## src/rtl/uart_rx_ctrl.sv

```systemverilog
// uart_rx_ctrl: UART receive frame sequencer with mid-bit sampling, stop check and valid/ack output.
// Define UART_RX_PARITY_EN to add the PARITY state and the o_parity_err port.
module uart_rx_ctrl #(
  parameter int OSR        = 16,
  parameter int DATA_BITS  = 8,
  parameter int STOP_BITS  = 1,
  parameter int PARITY_ODD = 0
) (
  input  logic                 i_clk,
  input  logic                 i_rst,
  input  logic                 i_en,
  input  logic                 i_rx,
  input  logic                 i_ack,
  output logic [DATA_BITS-1:0] o_data,
  output logic                 o_valid,
  output logic                 o_frame_err,
  output logic                 o_overrun,
`ifdef UART_RX_PARITY_EN
  output logic                 o_parity_err,
`endif
  output logic                 o_busy
);
  localparam int CW = $clog2(OSR);
  localparam int BW = $clog2(DATA_BITS + 1);
  if (OSR < 4 || OSR % 2 != 0 || DATA_BITS < 5 || DATA_BITS > 9 ||
      STOP_BITS < 1 || STOP_BITS > 2 || PARITY_ODD < 0 || PARITY_ODD > 1) begin : g_bad_param
    $error("uart_rx_ctrl: parameter out of range");
  end
  typedef enum logic [2:0] {S_IDLE, S_START, S_DATA, S_PARITY, S_STOP} state_t;
`ifdef UART_RX_PARITY_EN
  localparam state_t S_AFTER_DATA = S_PARITY;
`else
  localparam state_t S_AFTER_DATA = S_STOP;
`endif
  state_t                r_state, w_next;
  logic [CW-1:0]         r_cnt;
  logic [BW-1:0]         r_bit;
  logic [DATA_BITS-1:0]  r_shift, r_data;
  logic                  r_ferr, r_valid, r_frame_err, r_overrun;
  logic                  w_mid, w_end, w_last_data, w_last_stop;
  logic                  w_shift, w_stop_smp, w_commit, w_take;
  assign w_mid       = r_cnt == CW'(OSR/2 - 1);
  assign w_end       = r_cnt == CW'(OSR - 1);
  assign w_last_data = r_bit == BW'(DATA_BITS - 1);
  assign w_last_stop = r_bit == BW'(STOP_BITS - 1);
  always_ff @(posedge i_clk)
    r_state <= i_rst ? S_IDLE : w_next;
  always_comb begin
    w_next = r_state;
    if (i_en)
      case (r_state)
        S_IDLE:   w_next = i_rx ? S_IDLE : S_START;
        S_START:  w_next = !w_mid ? S_START : (i_rx ? S_IDLE : S_DATA);
        S_DATA:   w_next = (w_end && w_last_data) ? S_AFTER_DATA : S_DATA;
`ifdef UART_RX_PARITY_EN
        S_PARITY: w_next = w_end ? S_STOP : S_PARITY;
`endif
        S_STOP:   w_next = (w_end && w_last_stop) ? S_IDLE : S_STOP;
        default:  w_next = S_IDLE;
      endcase
  end
  always_comb begin
    o_busy     = r_state != S_IDLE;
    w_shift    = i_en && w_end && r_state == S_DATA;
    w_stop_smp = i_en && w_end && r_state == S_STOP;
    w_commit   = w_stop_smp && w_last_stop;
    w_take     = i_ack && r_valid;
  end
  // counters restart on every state change so each field is timed from its own entry
  always_ff @(posedge i_clk)
    if (i_rst) begin
      r_cnt   <= '0;
      r_bit   <= '0;
      r_shift <= '0;
      r_ferr  <= 1'b0;
    end else begin
      if (w_next != r_state) begin
        r_cnt <= '0;
        r_bit <= '0;
      end else if (i_en && r_state != S_IDLE) begin
        r_cnt <= w_end ? '0 : r_cnt + 1'b1;
        if (w_shift || w_stop_smp)
          r_bit <= r_bit + 1'b1;
      end
      if (w_shift)
        r_shift <= {i_rx, r_shift[DATA_BITS-1:1]};
      r_ferr <= (r_state == S_STOP) && (r_ferr || (w_stop_smp && !i_rx));
    end
  always_ff @(posedge i_clk)
    if (i_rst) begin
      r_data      <= '0;
      r_valid     <= 1'b0;
      r_frame_err <= 1'b0;
      r_overrun   <= 1'b0;
    end else begin
      if (w_commit) begin
        r_data      <= r_shift;
        r_frame_err <= r_ferr || !i_rx;
      end
      r_valid   <= w_commit || (r_valid && !i_ack);
      r_overrun <= (r_overrun && !w_take) || (w_commit && r_valid && !i_ack);
    end
`ifdef UART_RX_PARITY_EN
  logic r_par_err, r_parity_err;
  always_ff @(posedge i_clk)
    if (i_rst) begin
      r_par_err    <= 1'b0;
      r_parity_err <= 1'b0;
    end else begin
      if (i_en && w_end && r_state == S_PARITY)
        r_par_err <= (^r_shift ^ i_rx) != 1'(PARITY_ODD);
      if (w_commit)
        r_parity_err <= r_par_err;
    end
  assign o_parity_err = r_parity_err;
`endif
  assign o_data      = r_data;
  assign o_valid     = r_valid;
  assign o_frame_err = r_frame_err;
  assign o_overrun   = r_overrun;
endmodule
```

## config.mk

```make
export PLATFORM = asap7
export DESIGN_NAME = uart_rx_ctrl
export DESIGN_NICKNAME = d
export VERILOG_FILES = /design/src/rtl/uart_rx_ctrl.sv
export SDC_FILE = /design/constraint.sdc
export NUM_CORES = 1
export LEC_CHECK = 0
export BUFFER_PORTS_ARGS = -buffer_cell BUFx2_ASAP7_75t_R
export CORE_ASPECT_RATIO = 1.1
export CORE_MARGIN = 1
export CORE_UTILIZATION = 55
export CORNER = BC
export CTS_BUF_LIST = BUFx16f_ASAP7_75t_R
export CTS_CLUSTER_SIZE = 28
export DETAILED_ROUTE_END_ITERATION = 12
export HOLD_SLACK_MARGIN = 6.0
export PLACE_DENSITY = 0.77
export SLEW_MARGIN = 20
export SYNTH_ARGS = -nofsm -noshare
export SYNTH_HDL_FRONTEND = slang
export SYNTH_SLANG_ARGS = --single-unit
```

## constraint.sdc

```tcl
# times in ps, capacitances in fF
create_clock -name i_clk -period 230 [get_ports i_clk]
set_input_delay 11.5 -clock i_clk [delete_from_list [all_inputs] [get_ports i_clk]]
set_output_delay 11.5 -clock i_clk [all_outputs]
set_load 5 [all_outputs]
```

# ---- Word level (Yosys, flattened, before mapping)
# Index checks and enable logic that the tools add are counted.
dict set report totals {
  input_bits 5
  out_inout_bits 12
  reg_bits 31
  elab_cells 53
}
dict set report classes {
  n_eq_ne 7
  reduce_logical 27
  mux 8
  add_sub_neg 2
}
# cell count
set ops {}
lappend ops {{logical AND 1 bit} 14}
lappend ops {{case mux 3 bit (4 select lines)} 1}
lappend ops {{two-way mux 3 bit} 3}
lappend ops {{adder 4 x 1 -> 4 bit (second input constant)} 2}
lappend ops {{== test 4 x 3 -> 1 bit (second input constant)} 2}
lappend ops {{logical OR 1 bit} 5}
lappend ops {{== test 4 bit (second input constant)} 1}
lappend ops {{logical NOT 4 bit} 1}
lappend ops {{two-way mux 2 bit} 2}
lappend ops {{two-way mux 4 bit} 1}
lappend ops {{== test 3 x 1 -> 1 bit (second input constant)} 1}
lappend ops {{== test 3 x 2 -> 1 bit (second input constant)} 1}
lappend ops {{== test 3 bit (second input constant)} 1}
lappend ops {{logical NOT 1 bit} 3}
lappend ops {{logical NOT 3 bit} 1}
lappend ops {{inequality test 3 bit} 1}
lappend ops {{nonzero test 3 bit} 1}
lappend ops {{AND reduction 2 bit} 1}
lappend ops {{OR reduction 2 bit} 1}
lappend ops {{two-way mux 1 bit} 1}

# ---- Logic depth before layout (Yosys ltp)
# Gate-level depths: netlist (run 1).
dict set report depth {
  word_depth 7
  mapped_depth 7
}

# ---- Least setup slack after synthesis (run 1)
# OpenSTA, ideal clock, no wires.
dict set report synth_timing {
  path_type {flip-flop to flip-flop}
  from {register r_cnt[1]}
  to {register r_shift[2]}
  stages_incl_launch_ff 7
  path_slack_ps 30.3
  setup_time_ps 15.2
  arrival_time_ps 184.6
  cell_sequence {DFFHQNx1 > OR4x2 > OR5x1 > BUFx6f > BUFx6f > NAND2x1 > OA211x2}
}
dict set report synth_via {
  elab_chain_len 3
}
# item line_no
set synth_lines {}
lappend synth_lines {{from (decl)} 36} ;# logic [CW-1:0] r_cnt;
lappend synth_lines {{from (signal assigned)} 81} ;# r_cnt <= w_end ? '0 : r_cnt + 1'b1;
lappend synth_lines {{== test 4 bit} 43} ;# assign w_end = r_cnt == CW'(OSR - 1);
lappend synth_lines {{logical AND 1 bit (2 in a row)} 64} ;# w_shift = i_en && w_end && r_state == S_DATA;
lappend synth_lines {{to (signal assigned)} 86} ;# r_shift <= {i_rx, r_shift[DATA_BITS-1:1]};
lappend synth_lines {{to (decl)} 38} ;# logic [DATA_BITS-1:0] r_shift, r_data;
# Every way passes these cells.
# A chain may end at the register's enable or synchronous reset.

# ---- Final worst setup path (run 1)
dict set report layout_timing {
  from {register r_bit[0]}
  to {register r_data[2] (netlist: o_data[2])}
}
dict set report layout_via {
  elab_chain_len 2
}
# item line_no
set layout_lines {}
lappend layout_lines {{from (decl)} 37} ;# logic [BW-1:0] r_bit;
lappend layout_lines {{from (signal assigned)} 83} ;# r_bit <= r_bit + 1'b1;
lappend layout_lines {{logical NOT 4 bit} 45} ;# assign w_last_stop = r_bit == BW'(STOP_BITS - 1);
lappend layout_lines {{logical AND 1 bit} 66} ;# w_commit = w_stop_smp && w_last_stop;
lappend layout_lines {{to (signal assigned)} 97} ;# r_data <= r_shift;
lappend layout_lines {{to (decl)} 38}
# Every way passes these cells.

==> qor.csv, run 1 <==
metric;value;unit
DRT Wirelength;375;um
Period minus WS final;202.8;ps
Core Box Area;38.84;um^2
first-pass GRT wire length;655;um
Setup WS post-layout;27.21;ps
Area Growth Syn to Fin;17.74;%
Port Buffers;16;
PwrDens;20630;mW/mm^2
status;finished clean;
DR vias/cell;6.323;
vias;1486;
vias in the first global route;1525;
DR pass1 iterations;2;
Synth Instances;166;
max-slew violation count;0;
Slew HR;74.40;%
antenna-violating nets left;0;
final setup vio count;0;
pin count of the biggest net entering global routing;17;
worst-margin pin slew;81.93;ps
postcts setup bufs;0;
clk root buf;BUFx16f;
GR Layer Usage M4;2.642;%
setup_tns;0;ps
GRT Total Usage;7.221;%
Hold WC Path Type;primary input to flip-flop;
DR WL/cell;1.596;um
ratio of cells with drive above 1 in the final layout;27.81;%
Die Area;69.78;um^2
Tcrit/Tclk final;88.17;%
Setup CP Type;flip-flop to flip-flop;
mapped cell area;22.19;um^2
htree depth;2;
Routability Congestion;0.4768;
IO Pins;17;
CTS Buf Count;5;
syn_area_per_cell;0.1337;um^2
Vert. Die Dim;8.662;um
Leak Pwr;0.01549;uW
post_cts resized;0;
Residual DRC;0;
Initial Utilization;57.13;%
Reg clk slew, reported paths;7;ps
Worst VDD drop;4947;uV
DRT iter0 DRCs;24;
ant diodes;0;
Warnings, synthesis;1;
WP data required;248;ps
Fill cells;202;
Clock Latency Late Sink;31;ps
Layout Skew;1.757;ps
Setup WS pre-CTS;29.84;ps
Post-Syn Nets;171;
Longest Clk Path Bufs;2;
Fmax achieved;4931;MHz
CTS tree;built;
CP Max Fanout;11;
synthesized flop and latch total;31;
gr ovfl total;0;
Clock Sinks;31;
std cell rows;24;
sequential area share after synthesis;40.74;%
RSZ-0062 raised after global routing;no;
hpwl dp;278.4;um
WP data arrival;220;ps
Setup crit start kind;flip-flop;
Global Route M3 Usage;15.79;%
Critical Path End Type;flip-flop;
Nets;191;
Die W;8.056;um
GR peak layer;M3;
Cell variety after synth;27;
max cap viols;0;
Hold-fix buffers, CTS;2;
final hold vios;0;
GR Layer Usage M2;13.64;%
[through the flow]
stage               hold WS (ps)  instances  total power [uW]  cell area (um^2)  util, %
floorplan                  6.765        166             244.8             22.19        -
global placement           32.85        224             248.7             24.14    62.16
detailed placement         33.94        224             249.2             24.14    62.16
CTS                        6.115        234             540.5             26.05    67.08
global route               9.707        235             549.0             26.13    67.27
finish                     9.205        235             538.9             26.13    67.27
[cell usage after synthesis (all sizes together)]
master / n / share of area [%]
AND3: 13 / 5.1
OA211: 11 / 5.8
NAND2: 16 / 6.3
AOI21: 2 / 1.1
NOR2: 1 / 0.39
AOI221: 1 / 0.92
BUF: 10 / 4.3
INV: 28 / 5.5
AOI211: 10 / 7.9
DFFHQN: 31 / 41
NAND3: 1 / 0.72
AND2: 3 / 1.2
OR2: 2 / 0.79
OAI21: 3 / 1.6
OR5: 5 / 2.6
AND5: 5 / 2.6
OR3: 4 / 1.6
NOR3: 2 / 1.4
XOR2: 1 / 0.72
OR4: 3 / 1.5
XNOR2: 3 / 2.2
AO221: 1 / 0.66
AND4: 6 / 2.8
AO21: 4 / 1.6
[registers in the layout (all words and copies together) (netlist names)]
name         cells
o_data           8
r_shift          8
r_bit            4
r_cnt            4
r_state          3
o_frame_err      1
o_overrun        1
o_valid          1
r_ferr           1
[layout make-up]
cell class,instances,area (um^2),share of cell area (%)
Clock buffer,5,1.604,6.138
Clock inverter,3,0.1604,0.6138
Inverter,28,1.225,4.687
Multi-Input combinational cell,97,10.96,41.96
Sequential cell,31,9.040,34.60
Tap cell,48,1.400,5.357
Timing Repair Buffer,23,1.735,6.641
[cells in the final DEF (no fill, tap or decap)]
| cell type | instances |
|---|---|
| AND2x2 | 3 |
| AND3x1 | 13 |
| AND4x1 | 6 |
| AND5x1 | 5 |
| AO21x1 | 4 |
| AO221x1 | 1 |
| AOI211x1 | 10 |
| AOI21x1 | 2 |
| AOI221x1 | 1 |
| BUFx16f | 5 |
| BUFx2 | 19 |
| BUFx3 | 4 |
| DFFHQNx1 | 31 |
| INVx1 | 29 |
| INVx2 | 2 |
| NAND2x1 | 16 |
| NAND3x1 | 1 |
| NOR2x1 | 1 |
| NOR3x1 | 2 |
| OA211x2 | 11 |
| OAI21x1 | 3 |
| OR2x2 | 2 |
| OR3x1 | 4 |
| OR4x1 | 1 |
| OR4x2 | 2 |
| OR5x1 | 5 |
| XNOR2x2 | 3 |
| XOR2x2 | 1 |
[per-layer routing]
metal / routed length (um) / vias up
M3: 208 / 53
M5: 14 / 0
M7: 0 / -
M4: 21 / 18
M2: 130 / 791
M1: - / 624
M6: 0 / 0
[final timing paths]
path | slack (ps) | to | depth (start not counted) | start
worst max-delay path | 27 | o_data[2]$_SDFFE_PP0P_ | 4 | r_bit[0]$_SDFFE_PP0P_
worst min register to register | 41 | o_data[3]$_SDFFE_PP0P_ | 1 | o_data[3]$_SDFFE_PP0P_
worst max register to register | 27 | o_data[2]$_SDFFE_PP0P_ | 4 | r_bit[0]$_SDFFE_PP0P_
worst min-delay path | 9 | r_state[0]$_SDFF_PP0_ | 3 | i_en
[cell families (layout without fill, tap and decap cells)]
kind of cell,Yosys count,count (layout),share of synthesized area (%)
and+or+nand+nor,61,61,27.07
buffers and inverters,38,59,9.855
DFF,31,31,40.74
AOI/OAI and AO/OA,32,32,19.45
xor gates and xnor gates,4,4,2.891
[critical path: stages, from the launching register on]
cell and delay (ps):
DFFHQNx1 46, AND4x1 32, AND4x1 48, NAND2x1 44, AOI211x1 16
[report_power, final]
group | leakage, uW | total, uW | switching [uW] | internal [uW]
logic | 0.00867 | 34.7 | 21.7 | 13.0
clock network | 0.00171 | 293 | 91.8 | 201
registers | 0.00511 | 212 | 3.21 | 208
total | 0.0155 | 539 | 117 | 422
Note: power is estimated with default switching activity, not from simulation.
==> inputs of run 2 (changes only) <==
--- a/config.mk
+++ b/config.mk
@@ -13,8 +13,9 @@
 export CTS_BUF_LIST = BUFx16f_ASAP7_75t_R
 export CTS_CLUSTER_SIZE = 28
 export DETAILED_ROUTE_END_ITERATION = 12
+export GPL_TIMING_DRIVEN = 0
 export HOLD_SLACK_MARGIN = 6.0
-export PLACE_DENSITY = 0.77
+export PLACE_DENSITY = 0.73
 export SLEW_MARGIN = 20
 export SYNTH_ARGS = -nofsm -noshare
 export SYNTH_HDL_FRONTEND = slang
==> run 2 against run 1 <==
- setup slack got worse by 7.4 ps
- utilization increased by 1.6 points
- final cell count increased by 2.6%
- largest power group unchanged
- highest routed layer unchanged
==> qor.csv, run 2 (same netlist as run 1, synthesis figures left out) <==
metric;value;unit;change
most frequent cells in the layout;31 x DFFHQNx1, 29 x INVx1, 25 x BUFx2;;
GRT Total Usage;7.159;%;-0.062 points
Area Growth Syn to Fin;20.50;%;
setup slack, reg-to-reg;20;ps;-7 ps
final hold vios;0;;unchanged
postcts setup bufs;0;;unchanged
Setup CP Type;flip-flop to flip-flop;;
DR pass1 iterations;2;;unchanged
ant diodes;0;;unchanged
Die Area;69.78;um^2;unchanged
M3 Routed Length;190;um;-8.7%
Slew HR;74.64;%;+0.25 points
Worst Reg-to-Reg Cells;6;;+2
clk root buf;BUFx16f;;
vias;1511;;+1.7%
DRT iter0 DRCs;8;;-67%
final core utilization;68.84;%;+1.6 points
CP Max Fanout;10;;-1
hpwl dp;261.5;um;-6.1%
area of the multi-input gates;10.96;um^2;unchanged
std cell rows;24;;unchanged
dpl cell area;24.68;um^2;+2.2%
Hold WC Path Type;primary input to flip-flop;;
Period minus WS final;210.2;ps;+7.444 ps
ratio of cells with drive above 1 in the final layout;30.05;%;+2.2 points
Fmax achieved;4757;MHz;-3.5%
worst-margin pin slew;81.15;ps;-0.7847 ps
Worst VDD drop;5355;uV;+8.2%
final setup vio count;0;;unchanged
WHS;6.661;ps;-2.544 ps
DR vias/cell;6.270;;-0.85%
Seq. cell area;9.040;um^2;unchanged
max-slew violation count;0;;unchanged
Layout Skew;2.637;ps;+0.8800 ps
max cap viols;0;;unchanged
cell area after layout;26.74;um^2;+2.3%
RSZ-0062 raised after global routing;no;;
Initial Utilization;57.13;%;unchanged
setup_tns;0;ps;unchanged
DR WL/cell;1.494;um;-6.4%
WP data arrival;230;ps;+9 ps
Clock Sinks;31;;unchanged
Longest Clk Path Bufs;2;;unchanged
Tcrit/Tclk final;91.41;%;+3.2 points
Nets;197;;+3.1%
Core Box Area;38.84;um^2;unchanged
WP data required;250;ps;+2 ps
M2 Wirelength;130;um;unchanged
Fill cells;202;;unchanged
gr ovfl total;0;;unchanged
hold depth;3;;unchanged
Reg clk slew, reported paths;8;ps;about the same
Die W;8.056;um;unchanged
end of the worst register-to-register path;r_shift[3]$_SDFFE_PP0P_;;
IO Pins;17;;unchanged
Leak Pwr;0.01626;uW;+5.0%
Vert. Die Dim;8.662;um;unchanged
Port Buffers;15;;-1
Residual DRC;0;;unchanged
hold path startpoint;i_rst;;
antenna-violating nets left;0;;unchanged
DRT Wirelength;360;um;-4.0%
htree depth;2;;unchanged
Critical R2R Launch;r_cnt[1]$_SDFFE_PP0P_;;
PwrDens;20200;mW/mm^2;-2.1%
Routability Congestion;0.4892;;+2.6%
wire length on M4;22;um;+4.8%
pin count of the biggest net entering global routing;11;;-6
Worst Hold Endpoint;r_state[1]$_SDFF_PP0_;;
Critical Path End Type;flip-flop;;
first-pass GRT wire length;636;um;-2.9%
total power draw;540.1;uW;+0.23%
post_cts resized;0;;unchanged
status;finished clean;;
CTS Buf Count;5;;unchanged
Clock Latency Late Sink;31;ps;about the same
CTS tree;built;;
commonest non-fill, non-tap cell in the layout;DFFHQNx1;;
Setup crit start kind;flip-flop;;
vias in the first global route;1480;;-3.0%
[run 2: cell count changes in the layout (fill, tap and decap cells not counted), sizes merged]
cell / previous run / this run
BUF: 28 / 34
[run 2: cell type report]
class                           count  share of cell area (%)
Buffer                             10                   3.599
Clock buffer                        5                   5.998
Clock inverter                      3                  0.5998
Inverter                           28                   4.580
Multi-Input combinational cell     97                   41.00
Sequential cell                    31                   33.81
Tap cell                           48                   5.234
Timing Repair Buffer               19                   5.180
[run 2: metrics by stage]
stage                     setup WS, ps  cells
after floorplan                  30.26    166
after global placement           22.41    229
after detailed placement         20.86    229
after CTS                        22.23    241
after global routing             17.73    241
final                            19.77    241
[run 2: layer usage]
layer  up-vias  track usage, %  share of wire (%)
M4          20           2.584                6.1
M2         802           13.75                 36
M3          53           15.25                 53
M5           0           3.133                4.4
M6           0               0                  0
M7           -               0                  0
M1         636               -                  -
[run 2: worst max path at each step]
stage | to | startpoint | slack (ps) | cells after the start
2_1_floorplan | r_shift[2]$_SDFFE_PP0P_ | r_cnt[1]$_SDFFE_PP0P_ | 30 | 6
3_3_place_gp | r_shift[2]$_SDFFE_PP0P_ | r_cnt[1]$_SDFFE_PP0P_ | 22 | 6
3_5_place_dp | r_shift[3]$_SDFFE_PP0P_ | r_cnt[1]$_SDFFE_PP0P_ | 21 | 6
4_1_cts | r_shift[3]$_SDFFE_PP0P_ | r_cnt[1]$_SDFFE_PP0P_ | 22 | 6
5_1_grt | r_shift[3]$_SDFFE_PP0P_ | r_cnt[1]$_SDFFE_PP0P_ | 18 | 6
6_report | r_shift[3]$_SDFFE_PP0P_ | r_cnt[1]$_SDFFE_PP0P_ | 20 | 6
[run 2: critical path, cell delays in order, from the launching register on]
cell	delay [ps]
DFFHQNx1	51
OR4x2	45
OR5x1	37
BUFx6f	17
BUFx6f	16
NAND2x1	8
OA211x2	21
[run 2: power breakdown]
group	switching, uW	leakage, uW	internal, uW
clock network	90.7	0.00171	201
registers	2.18	0.00511	208
logic	23.2	0.00944	14.9
[run 2: what timing repair did]
action	CTS	global route
endpoints found under the hold margin	4	0
endpoints found under the setup margin	0	0
hold buffers	4	0
==> inputs of run 3 (changes only) <==
--- a/config.mk
+++ b/config.mk
@@ -15,7 +15,7 @@
 export DETAILED_ROUTE_END_ITERATION = 12
 export GPL_TIMING_DRIVEN = 0
 export HOLD_SLACK_MARGIN = 6.0
-export PLACE_DENSITY = 0.73
+export PLACE_DENSITY = 0.77
 export SLEW_MARGIN = 20
 export SYNTH_ARGS = -nofsm -noshare
 export SYNTH_HDL_FRONTEND = slang
==> run 3 against run 2 <==
- routed wire length grew 5.6%
- utilization grew 0.075 points
- sequential power is essentially flat
- non-clock buffer count grew 1
==> qor.csv, run 3 (same netlist as run 1, synthesis figures left out) <==
metric;value;unit;change
Gate power share;7.1;%;about the same
worst-margin pin slew;80.01;ps;-1.136 ps
area of the multi-input gates;10.96;um^2;unchanged
CP Max Fanout;10;;unchanged
hold path startpoint;i_rx;;
post_cts resized;0;;unchanged
final hold vios;0;;unchanged
Port Buffers;15;;unchanged
P_sw;115.5;uW;-0.44%
clk root buf;BUFx16f;;
DRT Wirelength;380;um;+5.6%
Fill cells;202;;unchanged
Setup CP Type;flip-flop to flip-flop;;
DR vias/cell;6.382;;+1.8%
Hold WC Path Type;primary input to flip-flop;;
Worst VDD drop;4924;uV;-8.0%
setup_tns;0;ps;unchanged
htree depth;2;;unchanged
WP data arrival;228;ps;-2 ps
Hold-fix buffers, CTS;5;;+1
antenna-violating nets left;0;;unchanged
Layout Skew;1.697;ps;-0.9403 ps
Clock Sinks;31;;unchanged
Setup WS post-layout;22.40;ps;+2.632 ps
Clock Latency Late Sink;31;ps;about the same
ant diodes;0;;unchanged
Period minus WS final;207.6;ps;-2.632 ps
pin count of the biggest net entering global routing;11;;unchanged
Longest Clk Path Bufs;2;;unchanged
Crit-path slowest cell;DFFHQNx1;;
vias in the first global route;1475;;-0.34%
Nets;198;;+0.51%
max cap viols;0;;unchanged
Vert. Die Dim;8.662;um;unchanged
DR WL/cell;1.577;um;+5.6%
Crit path top cell by count;BUFx6f;;
gr ovfl total;0;;unchanged
commonest non-fill, non-tap cell in the layout;DFFHQNx1;;
Critical Path End Type;flip-flop;;
Area Growth Syn to Fin;20.63;%;
Seq. cell area;9.040;um^2;unchanged
final setup vio count;0;;unchanged
Fmax achieved;4817;MHz;+1.3%
Setup WS pre-CTS;21.37;ps;+0.5157 ps
Flop pwr share;39.1;%;about the same
Critical R2R Launch;r_cnt[1]$_SDFFE_PP0P_;;
CP Cell Sequence;OR4x2 > OR5x1 > BUFx6f > BUFx6f > NAND2x1 > OA211x2;;
sw frac;21.43;%;-0.051 points
vias;1538;;+1.8%
Worst Reg-to-Reg Cells;6;;unchanged
Die Area;69.78;um^2;unchanged
RSZ-0062 raised after global routing;no;;
final core utilization;68.92;%;+0.075 points
DR pass1 iterations;2;;unchanged
std cell rows;24;;unchanged
Internal Power;423.5;uW;-0.14%
Initial Utilization;57.13;%;unchanged
GRT Total Usage;7.259;%;+0.10 points
WHS;6.372;ps;-0.2890 ps
Tcrit/Tclk final;90.26;%;-1.1 points
first-pass GRT wire length;645;um;+1.4%
WP data required;250;ps;about the same
Worst Setup SP;r_cnt[1]$_SDFFE_PP0P_;;
IO Pins;17;;unchanged
ratio of cells with drive above 1 in the final layout;30.57;%;+0.52 points
Setup crit start kind;flip-flop;;
Die W;8.056;um;unchanged
Routability Congestion;0.4861;;-0.63%
Clock Power Share;53.8;%;-0.2 points
CTS Buf Count;5;;unchanged
PwrDens;20140;mW/mm^2;-0.31%
Reg clk slew, reported paths;7;ps;about the same
status;finished clean;;
hpwl dp;274.8;um;+5.1%
hold depth;2;;-1
most frequent cells in the layout;31 x DFFHQNx1, 28 x INVx1, 26 x BUFx2;;
Leak Pwr;0.01629;uW;+0.17%
postcts setup bufs;0;;unchanged
Largest stage delay, worst path;50;ps;about the same
DRT iter0 DRCs;30;;+22
Slew HR;75.00;%;+0.35 points
max-slew violation count;0;;unchanged
Residual DRC;0;;unchanged
CTS tree;built;;
Core Box Area;38.84;um^2;unchanged
-- run 3: worst max-delay path: cells and delay by family (launching register included) --
kind | cells | cell delay, ps
compound gates | 1 | 20
flops | 1 | 50
buf+inv | 2 | 34
simple gates | 3 | 90
-- run 3: worst paths after layout --
check                            end  slack (ps)
max          r_shift[2]$_SDFFE_PP0P_          22
min          r_shift[7]$_SDFFE_PP0P_           6
max reg2reg  r_shift[2]$_SDFFE_PP0P_          22
min reg2reg   o_data[7]$_SDFFE_PP0P_          41
-- run 3: power by group through the flow --
stage	Sequential, uW	Combinational [uW]	Clock [uW]
after floorplan	214	30.3	0
after global placement	215	36.0	0
after detailed placement	215	36.5	0
after CTS	211	38.5	292
after global routing	210	40.2	298
final	211	38.5	290
-- run 3: area by class of cell --
| class | count | area share [%] |
|---|---|---|
| tap | 48 | 5.229 |
| inverter | 28 | 4.575 |
| sequential | 31 | 33.77 |
| multi-input combinational | 97 | 40.96 |
| clock buffer | 5 | 5.991 |
| timing repair buffer | 20 | 5.447 |
| buffer | 10 | 3.595 |
| clock inverter | 2 | 0.4357 |
-- run 3: per-layer routing --
layer,up-vias,wire length [um],share of wire (%),global-route usage [%]
M1,637,-,-,-
M2,817,132,35,13.61
M3,64,208,55,16.06
M4,20,25,6.6,1.996
M5,0,14,3.7,3.378
M6,0,0,0,0
M7,-,0,0,0
-- run 3: per-stage QoR --
step | instance area [um^2] | std cells | total power (uW)
finish | 26.77 | 241 | 539.0
global route | 26.77 | 241 | 548.4
CTS | 26.77 | 241 | 541.3
detailed placement | 24.68 | 229 | 251.3
global placement | 24.68 | 229 | 250.7
floorplan | 22.19 | 166 | 244.8
